$ cat src/rtl/frame_bank_rotator.sv
// frame_bank_rotator: rotates reader/writer one-hot bank selects across a ring of frame buffers
module frame_bank_rotator #(
  parameter int NUM_BANKS = 2,
  parameter int PIXELS_PER_FRAME = 480000,
  parameter int IDX_W = (NUM_BANKS > 2) ? $clog2(NUM_BANKS) : 1
) (
  input  logic                 CLK_40,
  input  logic                 reset,
  input  logic                 init,
  input  logic                 pixel_en,
  input  logic                 wr_frame_done,
  output logic [NUM_BANKS-1:0] read_bank,
  output logic [NUM_BANKS-1:0] write_bank,
  output logic [IDX_W-1:0]     read_idx,
  output logic [IDX_W-1:0]     write_idx,
  output logic                 wr_ready,
  output logic                 switch_mode,
  output logic                 frame_repeat,
  output logic                 wr_overflow
);
  localparam int PIX_W = $clog2(PIXELS_PER_FRAME);
  typedef enum logic {IDLE, RUN} state_t;
  state_t state;
  logic [IDX_W-1:0] rd_ptr, filled, rd_n, filled_n, wi_n;
  logic [PIX_W-1:0] pix_cnt, pix_n;
  logic [IDX_W:0] sum;
  logic run, boundary, adv, room, acc, ovf, rdy_n;
  always_comb begin
    run = state == RUN;
    boundary = run && pixel_en && pix_cnt == PIX_W'(PIXELS_PER_FRAME - 1);
    adv = boundary && filled != '0;
    room = filled < IDX_W'(NUM_BANKS - 1);
    acc = run && wr_frame_done && room;
    ovf = run && wr_frame_done && !room;
    pix_n = boundary ? '0 : (run && pixel_en) ? pix_cnt + PIX_W'(1) : pix_cnt;
    rd_n = !adv ? rd_ptr : rd_ptr == IDX_W'(NUM_BANKS - 1) ? '0 : rd_ptr + IDX_W'(1);
    filled_n = filled + IDX_W'(acc) - IDX_W'(adv);
    rdy_n = filled_n < IDX_W'(NUM_BANKS - 1);
    sum = (IDX_W + 1)'(rd_n) + (IDX_W + 1)'(filled_n) + (IDX_W + 1)'(1);
    wi_n = IDX_W'(sum >= (IDX_W + 1)'(NUM_BANKS) ? sum - (IDX_W + 1)'(NUM_BANKS) : sum);
  end
  always_ff @(posedge CLK_40) begin
    if (reset) begin
      state <= IDLE;
      rd_ptr <= '0;
      filled <= '0;
      pix_cnt <= '0;
      read_bank <= '0;
      write_bank <= '0;
      read_idx <= '0;
      write_idx <= '0;
      wr_ready <= 1'b0;
      switch_mode <= 1'b0;
      frame_repeat <= 1'b0;
      wr_overflow <= 1'b0;
    end else if (!run) begin
      switch_mode <= 1'b0;
      frame_repeat <= 1'b0;
      wr_overflow <= 1'b0;
      if (init) begin
        state <= RUN;
        rd_ptr <= '0;
        filled <= '0;
        pix_cnt <= '0;
        read_bank <= NUM_BANKS'(1);
        write_bank <= NUM_BANKS'(2);
        read_idx <= '0;
        write_idx <= IDX_W'(1);
        wr_ready <= 1'b1;
      end
    end else begin
      rd_ptr <= rd_n;
      filled <= filled_n;
      pix_cnt <= pix_n;
      read_idx <= rd_n;
      read_bank <= NUM_BANKS'(1) << rd_n;
      wr_ready <= rdy_n;
      write_idx <= rdy_n ? wi_n : write_idx;
      write_bank <= rdy_n ? NUM_BANKS'(1) << wi_n : '0;
      switch_mode <= adv;
      frame_repeat <= boundary && !adv;
      wr_overflow <= ovf;
    end
  end
endmodule
$ cat config.mk
export PLATFORM = ihp-sg13g2
export DESIGN_NAME = frame_bank_rotator
export DESIGN_NICKNAME = d
export VERILOG_FILES = /design/src/rtl/frame_bank_rotator.sv
export SDC_FILE = /design/constraint.sdc
export NUM_CORES = 1
export LEC_CHECK = 0
export BUFFER_PORTS_ARGS = -buffer_cell sg13g2_buf_2
export CORE_MARGIN = 18
export CORE_UTILIZATION = 45
export CTS_CLUSTER_DIAMETER = 150
export DETAILED_ROUTE_END_ITERATION = 6
export GPL_ROUTABILITY_DRIVEN = 0
export GPL_TIMING_DRIVEN = 0
export SLEW_MARGIN = 40
export SYNTH_ARGS = -nofsm -noshare
export SYNTH_HDL_FRONTEND = slang
export SYNTH_SLANG_ARGS = --single-unit
$ cat constraint.sdc
create_clock -name CLK_40 -period 3.15 [get_ports CLK_40]
set_input_delay 0.1575 -clock CLK_40 [delete_from_list [all_inputs] [get_ports CLK_40]]
set_output_delay 0.1575 -clock CLK_40 [all_outputs]
set_load 0.02 [all_outputs]
* Yosys cells after proc, flatten, opt, wreduce, memory -nomap -nowiden
Cells that the tools add are included.
Operators by class: shift-type cells 2, add/subtract/negate cells 7, equal/unequal tests 3, bitwise gates (word level) 1, order comparisons 3, muxes and demuxes 21, reduce and logical (&&, ||, !) cells 13
Operators by type and width (count):
- two-way mux 19 bit | 4
- adder 19 x 1 -> 19 bit, second input constant | 1
- == test 19 bit, second input constant | 1
- two-way mux 1 bit | 12
- two-way mux 2 bit | 5
- logical AND 1 bit | 7
- AND reduction 2 bit | 2
- << shifter 1 x 1 -> 2 bit, first input constant | 2
- != test 3 x 1 -> 1 bit, second input constant | 1
- adder 1 x 1 -> 2 bit | 1
- adder 2 x 1 -> 2 bit, second input constant | 1
- greater-or-equal comparator 2 bit, second input constant | 1
- logical NOT 1 bit | 2
- less-than comparator 1 bit, second input constant | 2
- != test 2 x 1 -> 1 bit, second input constant | 1
- nonzero test 2 bit | 1
- OR reduction 2 bit | 1
- adder 1 bit | 1
- adder 1 bit, second input constant | 1
- NOT 1 bit | 1
- subtractor 1 bit | 1
- subtractor 1 bit, second input constant | 1
Word-level totals: flip-flop bits (word level) 31, output and inout port bits 10, input bits 5, logic and storage cells 61

* Depth between registers and ports, before layout
Gate-level depths: netlist of the first run.
depth after elaboration 11, depth in mapped cells 6, gate-level depth less buffers 5

* Least setup slack after synthesis of the first run
No wires, ideal clock.
path kind register to register, start register pix_cnt[2], end register write_bank[1], period minus slack after synthesis 1204 ps, library setup time 138 ps, data required time 3012 ps, arrival time 1066 ps, path slack 1946 ps, buffers on the path 0, stages on the path, launching flop included 6, cell sequence dfrbpq_1 -> and4_1 -> and4_1 -> nand4_1 -> a21o_1 -> a221oi_1
Between the ends: word-level cells in the longest chain between the ends 11, elaborated cells on any way between the ends 14, those cells by class add/sub (4); order compare (2); eq/ne (1); shift (1); mux (4); reduce/logical (2)
Ends and longest elaborated chain:
- from (decl) | RTL line 25 | logic [PIX_W-1:0] pix_cnt, pix_n;
- from (signal assigned) | RTL line 74 | pix_cnt <= pix_n;
- == test 19 bit * | RTL line 30 | boundary = run && pixel_en && pix_cnt == PIX_W'(PIXELS_PER_FRAME - 1);
- logical AND 1 bit * | RTL line 30
- logical AND 1 bit * | RTL line 31 | adv = boundary && filled != '0;
- subtractor 1 bit or two-way mux 1 bit (tied branches) | RTL line 37, 36
- adder 1 x 1 -> 2 bit | RTL line 39 | sum = (IDX_W + 1)'(rd_n) + (IDX_W + 1)'(filled_n) + (IDX_W + 1)'(1);
- adder 2 x 1 -> 2 bit | RTL line 39
- greater-or-equal comparator 2 bit or subtractor 1 bit (tied branches) | RTL line 40 | wi_n = IDX_W'(sum >= (IDX_W + 1)'(NUM_BANKS) ? sum - (IDX_W + 1)'(NUM_BANKS) : sum);
- two-way mux 1 bit | RTL line 40
- << shifter 1 x 1 -> 2 bit | RTL line 79 | write_bank <= rdy_n ? NUM_BANKS'(1) << wi_n : '0;
- two-way mux 2 bit * | RTL line 79
- two-way mux 2 bit * | RTL line 56 | end else if (!run) begin
- to (signal assigned) | RTL line 79
- to (decl) | RTL line 13 | output logic [NUM_BANKS-1:0] write_bank,
Mark *: on every way between the ends. The rest lies on a longest branch, timed or not. A chain may end at the register's enable or synchronous reset.

* Worst setup path in the final report of the first run
Same ends and word-level chain as after synthesis.

==> impl_metrics.prom, run 1 <==
# TYPE chip_impl_metric gauge
chip_impl_metric{name="dpl_cell_area",unit="mm^2"} 0.00318
chip_impl_metric{name="numPortBuffers",unit=""} 14
chip_impl_metric{name="timing.setup.tns",unit="ns"} 0
chip_impl_metric{name="timing.final.crit_share",unit=""} 0.453
chip_impl_metric{name="slew_violations",unit=""} 0
chip_impl_metric{name="floorplan.die.width",unit="um"} 115
chip_impl_info{name="regToRegEndpoint",value="write_bank[1]"} 1
chip_impl_metric{name="finalWorstPathRequiredPeriod",unit="ns"} 1.43
chip_impl_metric{name="postCtsResizedCells",unit=""} 0
chip_impl_metric{name="wl_metal4",unit="um"} 64
chip_impl_info{name="critPathTopFamily",value="simple AND/OR/NAND/NOR gates"} 1
chip_impl_info{name="crit_chain",value="and4_1 -> and4_1 -> nand4_1 -> a21o_1 -> a221oi_1"} 1
chip_impl_metric{name="fmax",unit="MHz"} 701
chip_impl_metric{name="design.final.nets",unit=""} 231
chip_impl_info{name="min_path_type",value="primary input to flop"} 1
chip_impl_metric{name="power.net_switching",unit="W"} 0.000119
chip_impl_metric{name="insertedDiodeCount",unit=""} 0
chip_impl_metric{name="holdBufCountCts",unit=""} 0
chip_impl_info{name="postSynth.topFlopCell",value="dfrbpq_1"} 1
chip_impl_info{name="slowest_stage",value="nand4_1"} 1
chip_impl_info{name="rsz0062_at_grt",value="no"} 1
chip_impl_metric{name="die_area",unit="mm^2"} 0.0132
chip_impl_metric{name="num_cts_buffers",unit=""} 9
chip_impl_metric{name="grt_first_pass_wirelength",unit="um"} 7370
chip_impl_metric{name="internal_power",unit="W"} 0.000641
chip_impl_metric{name="tightestPinTransition",unit="ns"} 0.375
chip_impl_metric{name="io-pin-count",unit=""} 15
chip_impl_metric{name="p_per_area",unit="mW/mm^2"} 229
chip_impl_metric{name="core_region_area",unit="mm^2"} 0.00595
chip_impl_metric{name="ffs_latches_synth",unit=""} 30
chip_impl_metric{name="post_synthesis_cells",unit=""} 167
chip_impl_metric{name="globalRouteOverflowTotal",unit=""} 0
chip_impl_metric{name="ys_seq_area_frac",unit=""} 0.524
chip_impl_metric{name="slew_headroom",unit=""} 0.850
chip_impl_metric{name="synthesis_to_layout_area_growth",unit="%"} 18.4
chip_impl_info{name="timing.critical_path.to",value="write_bank[1]"} 1
chip_impl_metric{name="min_path_cells",unit=""} 2
chip_impl_info{name="cp-startpoint",value="pix_cnt[2]"} 1
chip_impl_info{name="largest_register",value="pix_cnt"} 1
chip_impl_metric{name="setup_slack",unit="ns"} 1.72
chip_impl_metric{name="cap_viol_max_count",unit=""} 0
chip_impl_metric{name="fin_worst_skew",unit="ns"} 0.00503
chip_impl_info{name="timing.critical_path.from_type",value="flop"} 1
chip_impl_metric{name="h-tree-depth",unit=""} 3
chip_impl_metric{name="final_number_of_hold_violating_endpoints",unit=""} 0
chip_impl_info{name="cp_common_cell",value="and4_1"} 1
chip_impl_info{name="crit_path_capture_type",value="flop"} 1
chip_impl_metric{name="seq_power_share",unit=""} 0.693
chip_impl_metric{name="crit_cells",unit=""} 5
chip_impl_metric{name="reg2reg_slack",unit="ns"} 1.72
chip_impl_metric{name="cpPeakStageDelay",unit="ns"} 0.34
chip_impl_metric{name="worstPathMaxFanout",unit=""} 6
chip_impl_metric{name="yosysWarnings",unit=""} 1
chip_impl_metric{name="worstPathRequired",unit="ns"} 3.23
chip_impl_metric{name="p_comb_frac",unit=""} 0.048
chip_impl_metric{name="antenna_found_initial",unit=""} 0
chip_impl_info{name="cts-root-buf",value="buf_4"} 1
chip_impl_metric{name="post-route-drc-count",unit=""} 0
chip_impl_metric{name="post_synth_instance_area",unit="mm^2"} 0.00281
chip_impl_metric{name="source_to_sink_clock_delay_at_the_later_pin_of_the_worst_skew_pair",unit="ns"} 0.21
chip_impl_metric{name="detailedPlace.worstSlack",unit="ns"} 1.72
chip_impl_metric{name="cts_post_setup_buffers_inserted",unit=""} 0
chip_impl_metric{name="final_layout_size_suffix_gt1_frac",unit=""} 0.111
chip_impl_metric{name="flip_flop_count_of_the_largest_register_all_copies_and_words_added",unit=""} 19
chip_impl_metric{name="routed_wire_length_per_instance",unit="um"} 19.6
chip_impl_metric{name="drv_fanout",unit=""} 0
chip_impl_info{name="tritoncts",value="built"} 1
chip_impl_metric{name="initial_utilization",unit=""} 0.472
chip_impl_metric{name="p_sw_frac",unit=""} 0.156
chip_impl_metric{name="reg2reg_depth",unit=""} 5
chip_impl_metric{name="first_pass_iters",unit=""} 4
chip_impl_metric{name="routed_wl",unit="um"} 4430
chip_impl_metric{name="via_count",unit=""} 1237
chip_impl_metric{name="arrival",unit="ns"} 1.50
chip_impl_info{name="run_status",value="completed"} 1
chip_impl_metric{name="placement_rows",unit=""} 20
chip_impl_metric{name="finalSetupViolations",unit=""} 0
chip_impl_metric{name="irDropWorstVdd",unit="mV"} 1.28
chip_impl_info{name="largest_registers",value="pix_cnt (19), write_bank (2)"} 1
chip_impl_metric{name="timing.critical_path.buf_inv",unit=""} 0
chip_impl_metric{name="drt.antenna.violating_nets",unit=""} 0
chip_impl_metric{name="cts_num_sinks",unit=""} 30
chip_impl_metric{name="drt-initial-drc-count",unit=""} 76
chip_impl_metric{name="synth_area_per_cell",unit="um^2"} 16.8
chip_impl_metric{name="p_leak",unit="nW"} 173
chip_impl_metric{name="synth_cell_types",unit=""} 26
chip_impl_metric{name="number_of_buffers_on_the_longest_clock_path",unit=""} 2
chip_impl_metric{name="grt_start_max_net_pins",unit=""} 9
chip_impl_info{name="worstSetupPathType",value="flop to flop"} 1
chip_impl_metric{name="place.detailed.hpwl",unit="um"} 3450
chip_impl_metric{name="grt_use_total",unit=""} 0.0521
chip_impl_info{name="source_of_the_worst_register_to_register_timing_path",value="pix_cnt[2]"} 1
chip_impl_metric{name="final_area",unit="mm^2"} 0.00332
chip_impl_metric{name="wirelength_metal2",unit="um"} 2530
chip_impl_metric{name="first_global_vias",unit=""} 1233
chip_impl_metric{name="wl_metal3",unit="um"} 1830
chip_impl_metric{name="n_tap_cell",unit=""} 0
chip_impl_metric{name="vias_per_cell",unit=""} 5.47
chip_impl_metric{name="pwr-share-clk",unit=""} 0.259
chip_impl_metric{name="chipHeight",unit="um"} 115
chip_impl_metric{name="clkTransAtPathRegs",unit="ns"} 0.04
==> stage by stage <==
step | utilization | std cells | power, W | hold WS (ns)
after CTS | 0.558 | 226 | 0.000766 | 0.116
after global routing | 0.558 | 226 | 0.000788 | 0.111
after detailed placement | 0.534 | 215 | 0.000569 | 0.304
after floorplan | - | 196 | 0.000555 | 0.253
final | 0.558 | 226 | 0.000760 | 0.124
after global placement | 0.528 | 210 | 0.000567 | 0.297
==> worst register-to-register path: cells and delay by family (launching register included) <==
family / cells / stage delay [ns]
compound gates: 2 / 0.34
flops: 1 / 0.21
simple gates: 3 / 0.73
==> layout by cell type (no fill, tap or decap) <==
| cell | n |
|---|---|
| nor3_1 | 4 |
| buf_4 | 9 |
| xor2_1 | 11 |
| dfrbpq_1 | 30 |
| and3_1 | 3 |
| tiehi | 30 |
| nor4_2 | 1 |
| and3_2 | 1 |
| nor4_1 | 2 |
| inv_1 | 8 |
| xnor2_1 | 5 |
| nand3_1 | 6 |
| buf_2 | 14 |
| a21o_1 | 2 |
| and2_1 | 9 |
| buf_1 | 11 |
| a21oi_1 | 10 |
| nor2_1 | 28 |
| mux2_1 | 1 |
| nand4_1 | 7 |
| nor2b_1 | 4 |
| nand3b_1 | 1 |
| a221oi_1 | 4 |
| nand2_1 | 8 |
| o21ai_1 | 3 |
| nand2b_1 | 6 |
| and4_1 | 4 |
| or2_1 | 4 |
==> cells in the mapped netlist, drive strengths merged (5+ instances only) <==
library cell	count	area share
nor2	28	0.072
xor2	11	0.057
xnor2	5	0.026
buf	6	0.016
nand3	6	0.019
dfrbpq	30	0.52
nand4	7	0.027
nand2	8	0.021
and2	9	0.029
inv	6	0.012
nand2b	6	0.019
a21oi	10	0.032
==> power groups by stage <==
| stage | sequential (W) | combinational [W] | clock [W] |
|---|---|---|---|
| 2_1_floorplan | 0.000535 | 0.0000204 | 0 |
| 3_3_place_gp | 0.000532 | 0.0000353 | 0 |
| 3_5_place_dp | 0.000532 | 0.0000367 | 0 |
| 4_1_cts | 0.000527 | 0.0000367 | 0.000203 |
| 5_1_grt | 0.000527 | 0.0000423 | 0.000219 |
| 6_report | 0.000527 | 0.0000368 | 0.000197 |
==> layer usage <==
metal   up-vias  GRT usage  share of wire
Metal1      684          -              -
Metal3       11     0.0759           0.41
Metal5        -          0              0
Metal2      542      0.140           0.57
Metal4        0          0          0.014
==> worst min path at each step <==
stage	start	end
after floorplan	wr_frame_done	wr_overflow
after global placement	write_bank[0]	write_bank[0]
after detailed placement	write_bank[0]	write_bank[0]
after CTS	wr_frame_done	wr_overflow
after global routing	wr_frame_done	wr_overflow
final	wr_frame_done	wr_overflow
==> area by class of cell <==
cell class / instances / area [um^2]
buffer: 6 / 43.5
clock buffer: 9 / 131
clock inverter: 2 / 10.9
fill: 351 / 2630
inverter: 6 / 32.7
multi-input combinational: 124 / 1250
sequential: 30 / 1470
tie: 30 / 218
timing repair buffer: 19 / 163
==> kinds of logic after synthesis <==
kind of cell              count (synthesis)  synth area share
AOI/OAI and AO/OA                        19            0.0718
xor gates and xnor gates                 16            0.0827
buffers and inverters                    12            0.0271
DFF                                      30             0.524
muxes                                     1           0.00646
other                                     1           0.00259
and+or+nand+nor                          88             0.286
(Power assumes the default switching activity.)
==> run 2: changes to the inputs <==
ABC_AREA = 1   (was default)
PLACE_DENSITY = 0.68   (was default)
clock period = 1.28 ns   (was 3.15 ns; I/O delays follow)
==> run 2 against run 1 <==
- the run now ends with setup timing unresolved
- total power rose to 2.6 times the previous value
- cell area is 7.7% higher
- non-clock buffer count rose by 26
- clock power grew to 2.8 times the previous value
- worst hold slack got worse by 0.052 ns
- routed wire length rose by 6.5%
==> impl_metrics.prom, run 2 <==
# TYPE chip_impl_metric gauge
chip_impl_metric{name="number_of_buffers_on_the_longest_clock_path",unit=""} 2
chip_impl_metric{name="wirelength_metal2",unit="um"} 2830
chip_impl_metric{name="p_comb_frac",unit=""} 0.060
chip_impl_metric{name="drv_fanout",unit=""} 0
chip_impl_metric{name="initial_utilization",unit=""} 0.462
chip_impl_metric{name="worstPathMaxFanout",unit=""} 4
chip_impl_metric{name="vias_per_cell",unit=""} 5.03
chip_impl_metric{name="antenna_found_initial",unit=""} 0
chip_impl_metric{name="globalRouteOverflowTotal",unit=""} 0
chip_impl_metric{name="yosysWarnings",unit=""} 1
chip_impl_metric{name="worstPathRequired",unit="ns"} 1.38
chip_impl_metric{name="finalSetupViolations",unit=""} 16
chip_impl_metric{name="drt.antenna.violating_nets",unit=""} 0
chip_impl_info{name="timing.critical_path.from_type",value="flop"} 1
chip_impl_info{name="failed_checks",value="setup timing"} 1
chip_impl_metric{name="drt-initial-drc-count",unit=""} 75
chip_impl_metric{name="arrival",unit="ns"} 1.49
chip_impl_metric{name="reg2reg_depth",unit=""} 11
chip_impl_metric{name="p_sw_frac",unit=""} 0.168
chip_impl_metric{name="grt_first_pass_wirelength",unit="um"} 6950
chip_impl_metric{name="cap_viol_max_count",unit=""} 0
chip_impl_info{name="rsz0062_at_grt",value="yes"} 1
chip_impl_info{name="min_path_type",value="primary input to flop"} 1
chip_impl_metric{name="grt_start_max_net_pins",unit=""} 9
chip_impl_metric{name="die_area",unit="mm^2"} 0.0128
chip_impl_metric{name="fin_worst_skew",unit="ns"} 0.00609
chip_impl_info{name="source_of_the_worst_register_to_register_timing_path",value="pix_cnt[2]"} 1
chip_impl_metric{name="seq_power_share",unit=""} 0.662
chip_impl_metric{name="post_synth_instance_area",unit="mm^2"} 0.00266
chip_impl_metric{name="floorplan.die.width",unit="um"} 113
chip_impl_metric{name="wl_metal3",unit="um"} 1720
chip_impl_metric{name="post_synthesis_cells",unit=""} 177
chip_impl_metric{name="first_pass_iters",unit=""} 4
chip_impl_metric{name="grt_use_total",unit=""} 0.0516
chip_impl_metric{name="numPlacedInstances",unit=""} 222
chip_impl_info{name="postSynth.topFlopCell",value="dfrbpq_1"} 1
chip_impl_info{name="largest_register",value="pix_cnt"} 1
chip_impl_metric{name="wl_metal4",unit="um"} 164
chip_impl_metric{name="detailedPlace.worstSlack",unit="ns"} -0.253
chip_impl_metric{name="placement_rows",unit=""} 20
chip_impl_info{name="largest_registers",value="pix_cnt (19), write_bank (2)"} 1
chip_impl_metric{name="synth_area_per_cell",unit="um^2"} 15.0
chip_impl_metric{name="pwr-share-clk",unit=""} 0.278
chip_impl_metric{name="reg2reg_slack",unit="ns"} -0.11
chip_impl_metric{name="power.net_switching",unit="W"} 0.000331
chip_impl_metric{name="fmax",unit="MHz"} 720
chip_impl_metric{name="tightestPinTransition",unit="ns"} 0.195
chip_impl_metric{name="p_per_area",unit="mW/mm^2"} 551
chip_impl_metric{name="timing.final.crit_share",unit=""} 1.09
chip_impl_info{name="critPathTopFamily",value="simple AND/OR/NAND/NOR gates"} 1
chip_impl_info{name="synth_commonest_cells",value="dfrbpq_1 (30), inv_1 (30), nand2_1 (27), a21oi_1 (22), nor2_1 (14)"} 1
chip_impl_metric{name="routed_wl",unit="um"} 4710
chip_impl_info{name="timing.hold.worst_endpoint",value="pix_cnt[17]"} 1
chip_impl_metric{name="synth.top_cell.area_share",unit=""} 0.552
chip_impl_metric{name="cts_num_sinks",unit=""} 30
chip_impl_metric{name="cpPeakStageDelay",unit="ns"} 0.20
chip_impl_metric{name="io-pin-count",unit=""} 15
chip_impl_metric{name="ffs_latches_synth",unit=""} 30
chip_impl_metric{name="slew_headroom",unit=""} 0.922
chip_impl_metric{name="core_region_area",unit="mm^2"} 0.00577
chip_impl_metric{name="insertedDiodeCount",unit=""} 0
chip_impl_metric{name="post-route-drc-count",unit=""} 0
chip_impl_info{name="slowest_stage",value="dfrbpq_2"} 1
chip_impl_metric{name="synth_cell_types",unit=""} 21
chip_impl_metric{name="irDropWorstVdd",unit="mV"} 4.35
chip_impl_metric{name="num_cts_buffers",unit=""} 9
chip_impl_metric{name="numPortBuffers",unit=""} 14
chip_impl_metric{name="via_count",unit=""} 1353
chip_impl_metric{name="slew_violations",unit=""} 0
chip_impl_info{name="most-common-layout-cells",value="buf_1 (35), tiehi (30), inv_1 (28)"} 1
chip_impl_metric{name="final_cell_count_no_fill",unit=""} 269
chip_impl_info{name="cts-root-buf",value="buf_4"} 1
chip_impl_metric{name="place.detailed.hpwl",unit="um"} 2940
chip_impl_metric{name="final_number_of_hold_violating_endpoints",unit=""} 0
chip_impl_metric{name="synthesis_to_layout_area_growth",unit="%"} 34.3
chip_impl_info{name="yosys-top-cells-area",value="dfrbpq_1 (55%), a21oi_1 (7.5%), nand2_1 (7.4%)"} 1
chip_impl_metric{name="first_global_vias",unit=""} 1259
chip_impl_metric{name="setup_slack",unit="ns"} -0.109
chip_impl_metric{name="design.final.nets",unit=""} 269
chip_impl_metric{name="p_leak",unit="nW"} 151
chip_impl_info{name="worstHoldStart",value="reset"} 1
chip_impl_info{name="tritoncts",value="built"} 1
chip_impl_metric{name="flip_flop_count_of_the_largest_register_all_copies_and_words_added",unit=""} 19
chip_impl_info{name="crit_path_capture_type",value="flop"} 1
chip_impl_metric{name="routed_wire_length_per_instance",unit="um"} 17.5
chip_impl_metric{name="source_to_sink_clock_delay_at_the_later_pin_of_the_worst_skew_pair",unit="ns"} 0.22
chip_impl_info{name="final_common_cell",value="buf_1"} 1
chip_impl_metric{name="chipHeight",unit="um"} 113
chip_impl_metric{name="ys_seq_area_frac",unit=""} 0.552
chip_impl_metric{name="internal_power",unit="W"} 0.00164
chip_impl_metric{name="final_layout_size_suffix_gt1_frac",unit=""} 0.242
chip_impl_info{name="regToRegEndpoint",value="rd_ptr"} 1
chip_impl_metric{name="finalWorstPathRequiredPeriod",unit="ns"} 1.39
chip_impl_metric{name="clkTransAtPathRegs",unit="ns"} 0.04
chip_impl_metric{name="h-tree-depth",unit=""} 3
chip_impl_metric{name="timing.critical_path.buf_inv",unit=""} 4
chip_impl_metric{name="n_tap_cell",unit=""} 0
chip_impl_info{name="post-synth-top-area-cell",value="dfrbpq_1"} 1
chip_impl_info{name="worstSetupPathType",value="flop to flop"} 1
chip_impl_info{name="run_status",value="finished with violations"} 1
chip_impl_info{name="crit_chain",value="inv_4 -> nor3_2 -> nand4_1 -> buf_2 -> nor2_2 -> nand3b_1 -> nand2b_1 -> nand3_1 -> buf_4 -> buf_1 -> a21oi_2"} 1
chip_impl_metric{name="min_path_cells",unit=""} 4
-- run 2: changes by cell type after synthesis, sizes merged, moves of 4 or more --
cell,delta
a21oi,+12
and2,-8
and4,-4
inv,+24
nand2,+20
nand4,-5
nor2,-11
nor3,+10
or2,-4
xnor2,-5
xor2,-11
-- run 2: what timing repair did --
action,CTS,global route
hold buffers,1,0
setup endpoints to repair,21,24
endpoints found under the hold margin,1,0
setup buffers,14,17
gates cloned,0,0
resized for setup,7,27
pin swaps,11,12
-- run 2: worst max path at each step --
stage                    start       endpoint  slack [ns]  cells past startpoint
global route        pix_cnt[2]         rd_ptr       -0.23                     11
detailed placement  pix_cnt[1]    pix_cnt[18]       -0.25                      9
global placement    pix_cnt[0]    pix_cnt[18]       -0.22                      9
CTS                 pix_cnt[0]  write_bank[0]       -0.11                     11
floorplan           pix_cnt[1]    pix_cnt[18]       -0.02                      9
finish              pix_cnt[2]         rd_ptr       -0.11                     11
-- run 2: kinds of logic (layout without fill, tap and decap cells) --
| group | Yosys count | in the layout | synth area share |
|---|---|---|---|
| buf+inv | 34 | 97 | 0.0722 |
| simple gates | 82 | 82 | 0.267 |
| flops | 30 | 30 | 0.552 |
| compound gates | 30 | 30 | 0.106 |
| other cells | 1 | 30 | 0.00272 |
-- run 2: layout make-up --
class                           count  area, um^2
Tie cell                           30         218
Timing Repair Buffer               48         399
Buffer                              3        21.8
Fill cell                         317        2190
Sequential cell                    30        1480
Inverter                           30         178
Multi-Input combinational cell    112        1100
Clock inverter                      2        10.9
Clock buffer                       14         167
-- run 2: metal layers --
metal / track usage / vias up / part of all wire
Metal1: - / 745 / -
Metal2: 0.141 / 569 / 0.60
Metal3: 0.0740 / 39 / 0.36
Metal4: 0 / 0 / 0.035
Metal5: 0 / - / 0
-- run 2: worst register-to-register path: stages (launching register included) --
cell and delay (ns):
dfrbpq_2 0.20, inv_4 0.04, nor3_2 0.10, nand4_1 0.14, buf_2 0.12, nor2_2 0.07
nand3b_1 0.16, nand2b_1 0.09, nand3_1 0.12, buf_4 0.11, buf_1 0.07, a21oi_2 0.05
-- run 2: power groups by stage --
stage | combinational, W | clock, W | sequential [W]
2_1_floorplan | 0.0000568 | 0 | 0.00132
3_3_place_gp | 0.0000893 | 0 | 0.00131
3_5_place_dp | 0.0000922 | 0 | 0.00131
4_1_cts | 0.0000998 | 0.000560 | 0.00130
5_1_grt | 0.000132 | 0.000602 | 0.00131
6_report | 0.000117 | 0.000549 | 0.00130
-- run 2: per-stage QoR --
step	TNS (ns)	total power (W)	hold slack [ns]	area [um^2]	utilization
after floorplan	-0.0312	0.00138	0.152	2880	-
after global routing	-3.21	0.00204	0.0670	3580	0.620
final	-0.849	0.00197	0.0728	3580	0.620
after CTS	-0.996	0.00196	0.0692	3340	0.579
after detailed placement	-2.77	0.00141	0.231	3020	0.523
after global placement	-2.26	0.00140	0.232	3000	0.521
==> run 3: changes to the inputs <==
CORE_ASPECT_RATIO = 1.2   (was default)
==> run 3 against run 2 <==
- the flow still finishes with violations (setup timing)
- register-to-register slack is essentially flat
- combinational power shrank 5%
- flip-flop and latch count is the same
- cell area grew 0.51%
- clock skew is essentially flat
- critical path depth grew 1
- critical path type unchanged
==> impl_metrics.prom, run 3 (same netlist as run 2, synthesis figures left out) <==
# TYPE chip_impl_metric gauge
chip_impl_info{name="run_status",value="finished with violations"} 1
chip_impl_info{name="failed_checks",value="setup timing"} 1
chip_impl_metric{name="slew_violations",unit=""} 0
chip_impl_metric{name="initial_utilization",unit=""} 0.460
chip_impl_metric{name="source_to_sink_clock_delay_at_the_later_pin_of_the_worst_skew_pair",unit="ns"} 0.22
chip_impl_metric{name="drt-initial-drc-count",unit=""} 49
chip_impl_metric{name="min_path_cells",unit=""} 4
chip_impl_metric{name="tightestPinTransition",unit="ns"} 0.212
chip_impl_info{name="worstSetupPathType",value="flop to flop"} 1
chip_impl_info{name="most-common-layout-cells",value="buf_1 (32), tiehi (30), dfrbpq_1 (26)"} 1
chip_impl_metric{name="p_leak",unit="nW"} 148
chip_impl_metric{name="chipHeight",unit="um"} 120
chip_impl_metric{name="grt_use_total",unit=""} 0.0547
chip_impl_metric{name="clkTransAtPathRegs",unit="ns"} 0.04
chip_impl_metric{name="die_area",unit="mm^2"} 0.0128
chip_impl_metric{name="arrival",unit="ns"} 1.49
chip_impl_metric{name="timing.final.crit_share",unit=""} 1.09
chip_impl_metric{name="insertedDiodeCount",unit=""} 0
chip_impl_info{name="largest_register",value="pix_cnt"} 1
chip_impl_metric{name="setup_slack",unit="ns"} -0.113
chip_impl_metric{name="globalRouteOverflowTotal",unit=""} 0
chip_impl_metric{name="routed_wl",unit="um"} 4730
chip_impl_metric{name="first_pass_iters",unit=""} 4
chip_impl_info{name="source_of_the_worst_register_to_register_timing_path",value="pix_cnt[1]"} 1
chip_impl_info{name="cts-root-buf",value="buf_4"} 1
chip_impl_metric{name="via_count",unit=""} 1364
chip_impl_metric{name="number_of_buffers_on_the_longest_clock_path",unit=""} 2
chip_impl_info{name="cp_common_cell",value="nand2_2"} 1
chip_impl_info{name="rsz0062_at_grt",value="yes"} 1
chip_impl_metric{name="numPlacedInstances",unit=""} 222
chip_impl_metric{name="cap_viol_max_count",unit=""} 0
chip_impl_info{name="critPathTopFamily",value="simple AND/OR/NAND/NOR gates"} 1
chip_impl_metric{name="crit_cells",unit=""} 12
chip_impl_metric{name="fmax",unit="MHz"} 718
chip_impl_metric{name="core_region_area",unit="mm^2"} 0.00579
chip_impl_metric{name="final_number_of_hold_violating_endpoints",unit=""} 0
chip_impl_metric{name="grt_first_pass_wirelength",unit="um"} 7370
chip_impl_metric{name="timing.critical_path.buf_inv",unit=""} 3
chip_impl_metric{name="placement_rows",unit=""} 22
chip_impl_metric{name="irDropWorstVdd",unit="mV"} 3.80
chip_impl_metric{name="finalWorstPathRequiredPeriod",unit="ns"} 1.39
chip_impl_metric{name="design.final.nets",unit=""} 265
chip_impl_info{name="min_path_type",value="primary input to flop"} 1
chip_impl_metric{name="synthesis_to_layout_area_growth",unit="%"} 35.0
chip_impl_metric{name="flip_flop_count_of_the_largest_register_all_copies_and_words_added",unit=""} 19
chip_impl_info{name="worstHoldStart",value="reset"} 1
chip_impl_info{name="crit_path_capture_type",value="flop"} 1
chip_impl_info{name="final_common_cell",value="buf_1"} 1
chip_impl_info{name="slowest_stage",value="dfrbpq_2"} 1
chip_impl_metric{name="first_global_vias",unit=""} 1333
chip_impl_metric{name="vias_per_cell",unit=""} 5.15
chip_impl_metric{name="slew_headroom",unit=""} 0.915
chip_impl_metric{name="fin_worst_skew",unit="ns"} 0.00620
chip_impl_metric{name="drt.antenna.violating_nets",unit=""} 0
chip_impl_metric{name="hold_slack",unit="ns"} 0.0691
chip_impl_info{name="tritoncts",value="built"} 1
chip_impl_info{name="crit_chain",value="nand2_2 -> nor3_2 -> nand4_1 -> buf_2 -> nor2_2 -> nand3b_1 -> buf_2 -> inv_2 -> nand2_2 -> nand3_1 -> nand2_2 -> a21oi_2"} 1
chip_impl_metric{name="final_cell_count_no_fill",unit=""} 265
chip_impl_info{name="largest_registers",value="pix_cnt (19), write_bank (2)"} 1
chip_impl_metric{name="floorplan.die.width",unit="um"} 106
chip_impl_metric{name="grt_start_max_net_pins",unit=""} 9
chip_impl_metric{name="place.detailed.hpwl",unit="um"} 2960
chip_impl_metric{name="finalSetupViolations",unit=""} 12
chip_impl_metric{name="routed_wire_length_per_instance",unit="um"} 17.8
chip_impl_metric{name="timing.setup.tns",unit="ns"} -0.757
chip_impl_metric{name="n_tap_cell",unit=""} 0
chip_impl_metric{name="number_of_fillers_in_the_final_layout",unit=""} 331
chip_impl_metric{name="antenna_found_initial",unit=""} 0
chip_impl_info{name="cp-startpoint",value="pix_cnt[1]"} 1
chip_impl_info{name="timing.critical_path.from_type",value="flop"} 1
chip_impl_metric{name="drv_fanout",unit=""} 0
chip_impl_metric{name="worstPathRequired",unit="ns"} 1.37
chip_impl_metric{name="worstPathMaxFanout",unit=""} 4
chip_impl_metric{name="reg2reg_depth",unit=""} 12
chip_impl_metric{name="num_cts_buffers",unit=""} 9
chip_impl_metric{name="cpPeakStageDelay",unit="ns"} 0.19
chip_impl_metric{name="p_per_area",unit="mW/mm^2"} 543
chip_impl_metric{name="cts_num_sinks",unit=""} 30
chip_impl_metric{name="numPortBuffers",unit=""} 14
chip_impl_metric{name="h-tree-depth",unit=""} 3
chip_impl_metric{name="io-pin-count",unit=""} 15
chip_impl_metric{name="final_layout_size_suffix_gt1_frac",unit=""} 0.291
chip_impl_metric{name="post-route-drc-count",unit=""} 0
==> run 3: cell types whose count changed in the layout (fill, tap and decap cells not counted), moves of 3 or more <==
cell,delta
nand2_1,-5
inv_2,+4
nand2_2,+5
inv_1,-3
buf_1,-3
==> run 3: layout make-up <==
type	count	area, um^2	share of cell area
buffer	3	21.8	0.00605
clock buffer	14	167	0.0464
clock inverter	2	10.9	0.00303
inverter	30	180	0.0499
multi-input combinational	112	1160	0.322
sequential	30	1480	0.411
tie	30	218	0.0605
timing repair buffer	44	363	0.101
==> run 3: worst register-to-register path: stages, from the launching register on <==
cell and delay [ns]:
dfrbpq_2 0.19, nand2_2 0.06, nor3_2 0.11, nand4_1 0.11, buf_2 0.11, nor2_2 0.08
nand3b_1 0.14, buf_2 0.12, inv_2 0.04, nand2_2 0.04, nand3_1 0.10, nand2_2 0.09
a21oi_2 0.07
==> run 3: worst paths after layout <==
check	endpoint	slack, ns
worst min register to register	pix_cnt[6]	0.29
worst max register to register	write_bank[1]	-0.11
worst min-delay path	pix_cnt[15]	0.07
worst max-delay path	write_bank[1]	-0.11
==> run 3: where the power goes <==
group | switching, W | internal (W)
clock | 0.000234 | 0.000305
sequential | 0.0000109 | 0.00129
combinational | 0.0000744 | 0.0000367
total | 0.000319 | 0.00163
==> run 3: metal layers <==
metal / global-route usage / vias up / wire (um)
Metal1: - / 739 / -
Metal2: 0.143 / 601 / 2780
Metal3: 0.0788 / 24 / 1800
Metal4: 0.00535 / 0 / 142
Metal5: 0 / - / 0
==> run 3: repair_timing <==
action / 4_1_cts / 5_1_grt
hold endpoints to repair: 1 / 0
hold buffers: 1 / 0
resized for setup: 5 / 41
setup buffers: 27 / 12
pin swaps: 8 / 16
endpoints found under the setup margin: 22 / 26
==> run 3: metrics by stage <==
step	total power, W	instance area [um^2]	worst slack [ns]	utilization
6_report	0.00195	3600	-0.113	0.621
5_1_grt	0.00202	3600	-0.237	0.621
4_1_cts	0.00195	3420	-0.104	0.591
3_5_place_dp	0.00141	3020	-0.256	0.522
3_3_place_gp	0.00140	3000	-0.223	0.519
2_1_floorplan	0.00138	2880	-0.0162	-
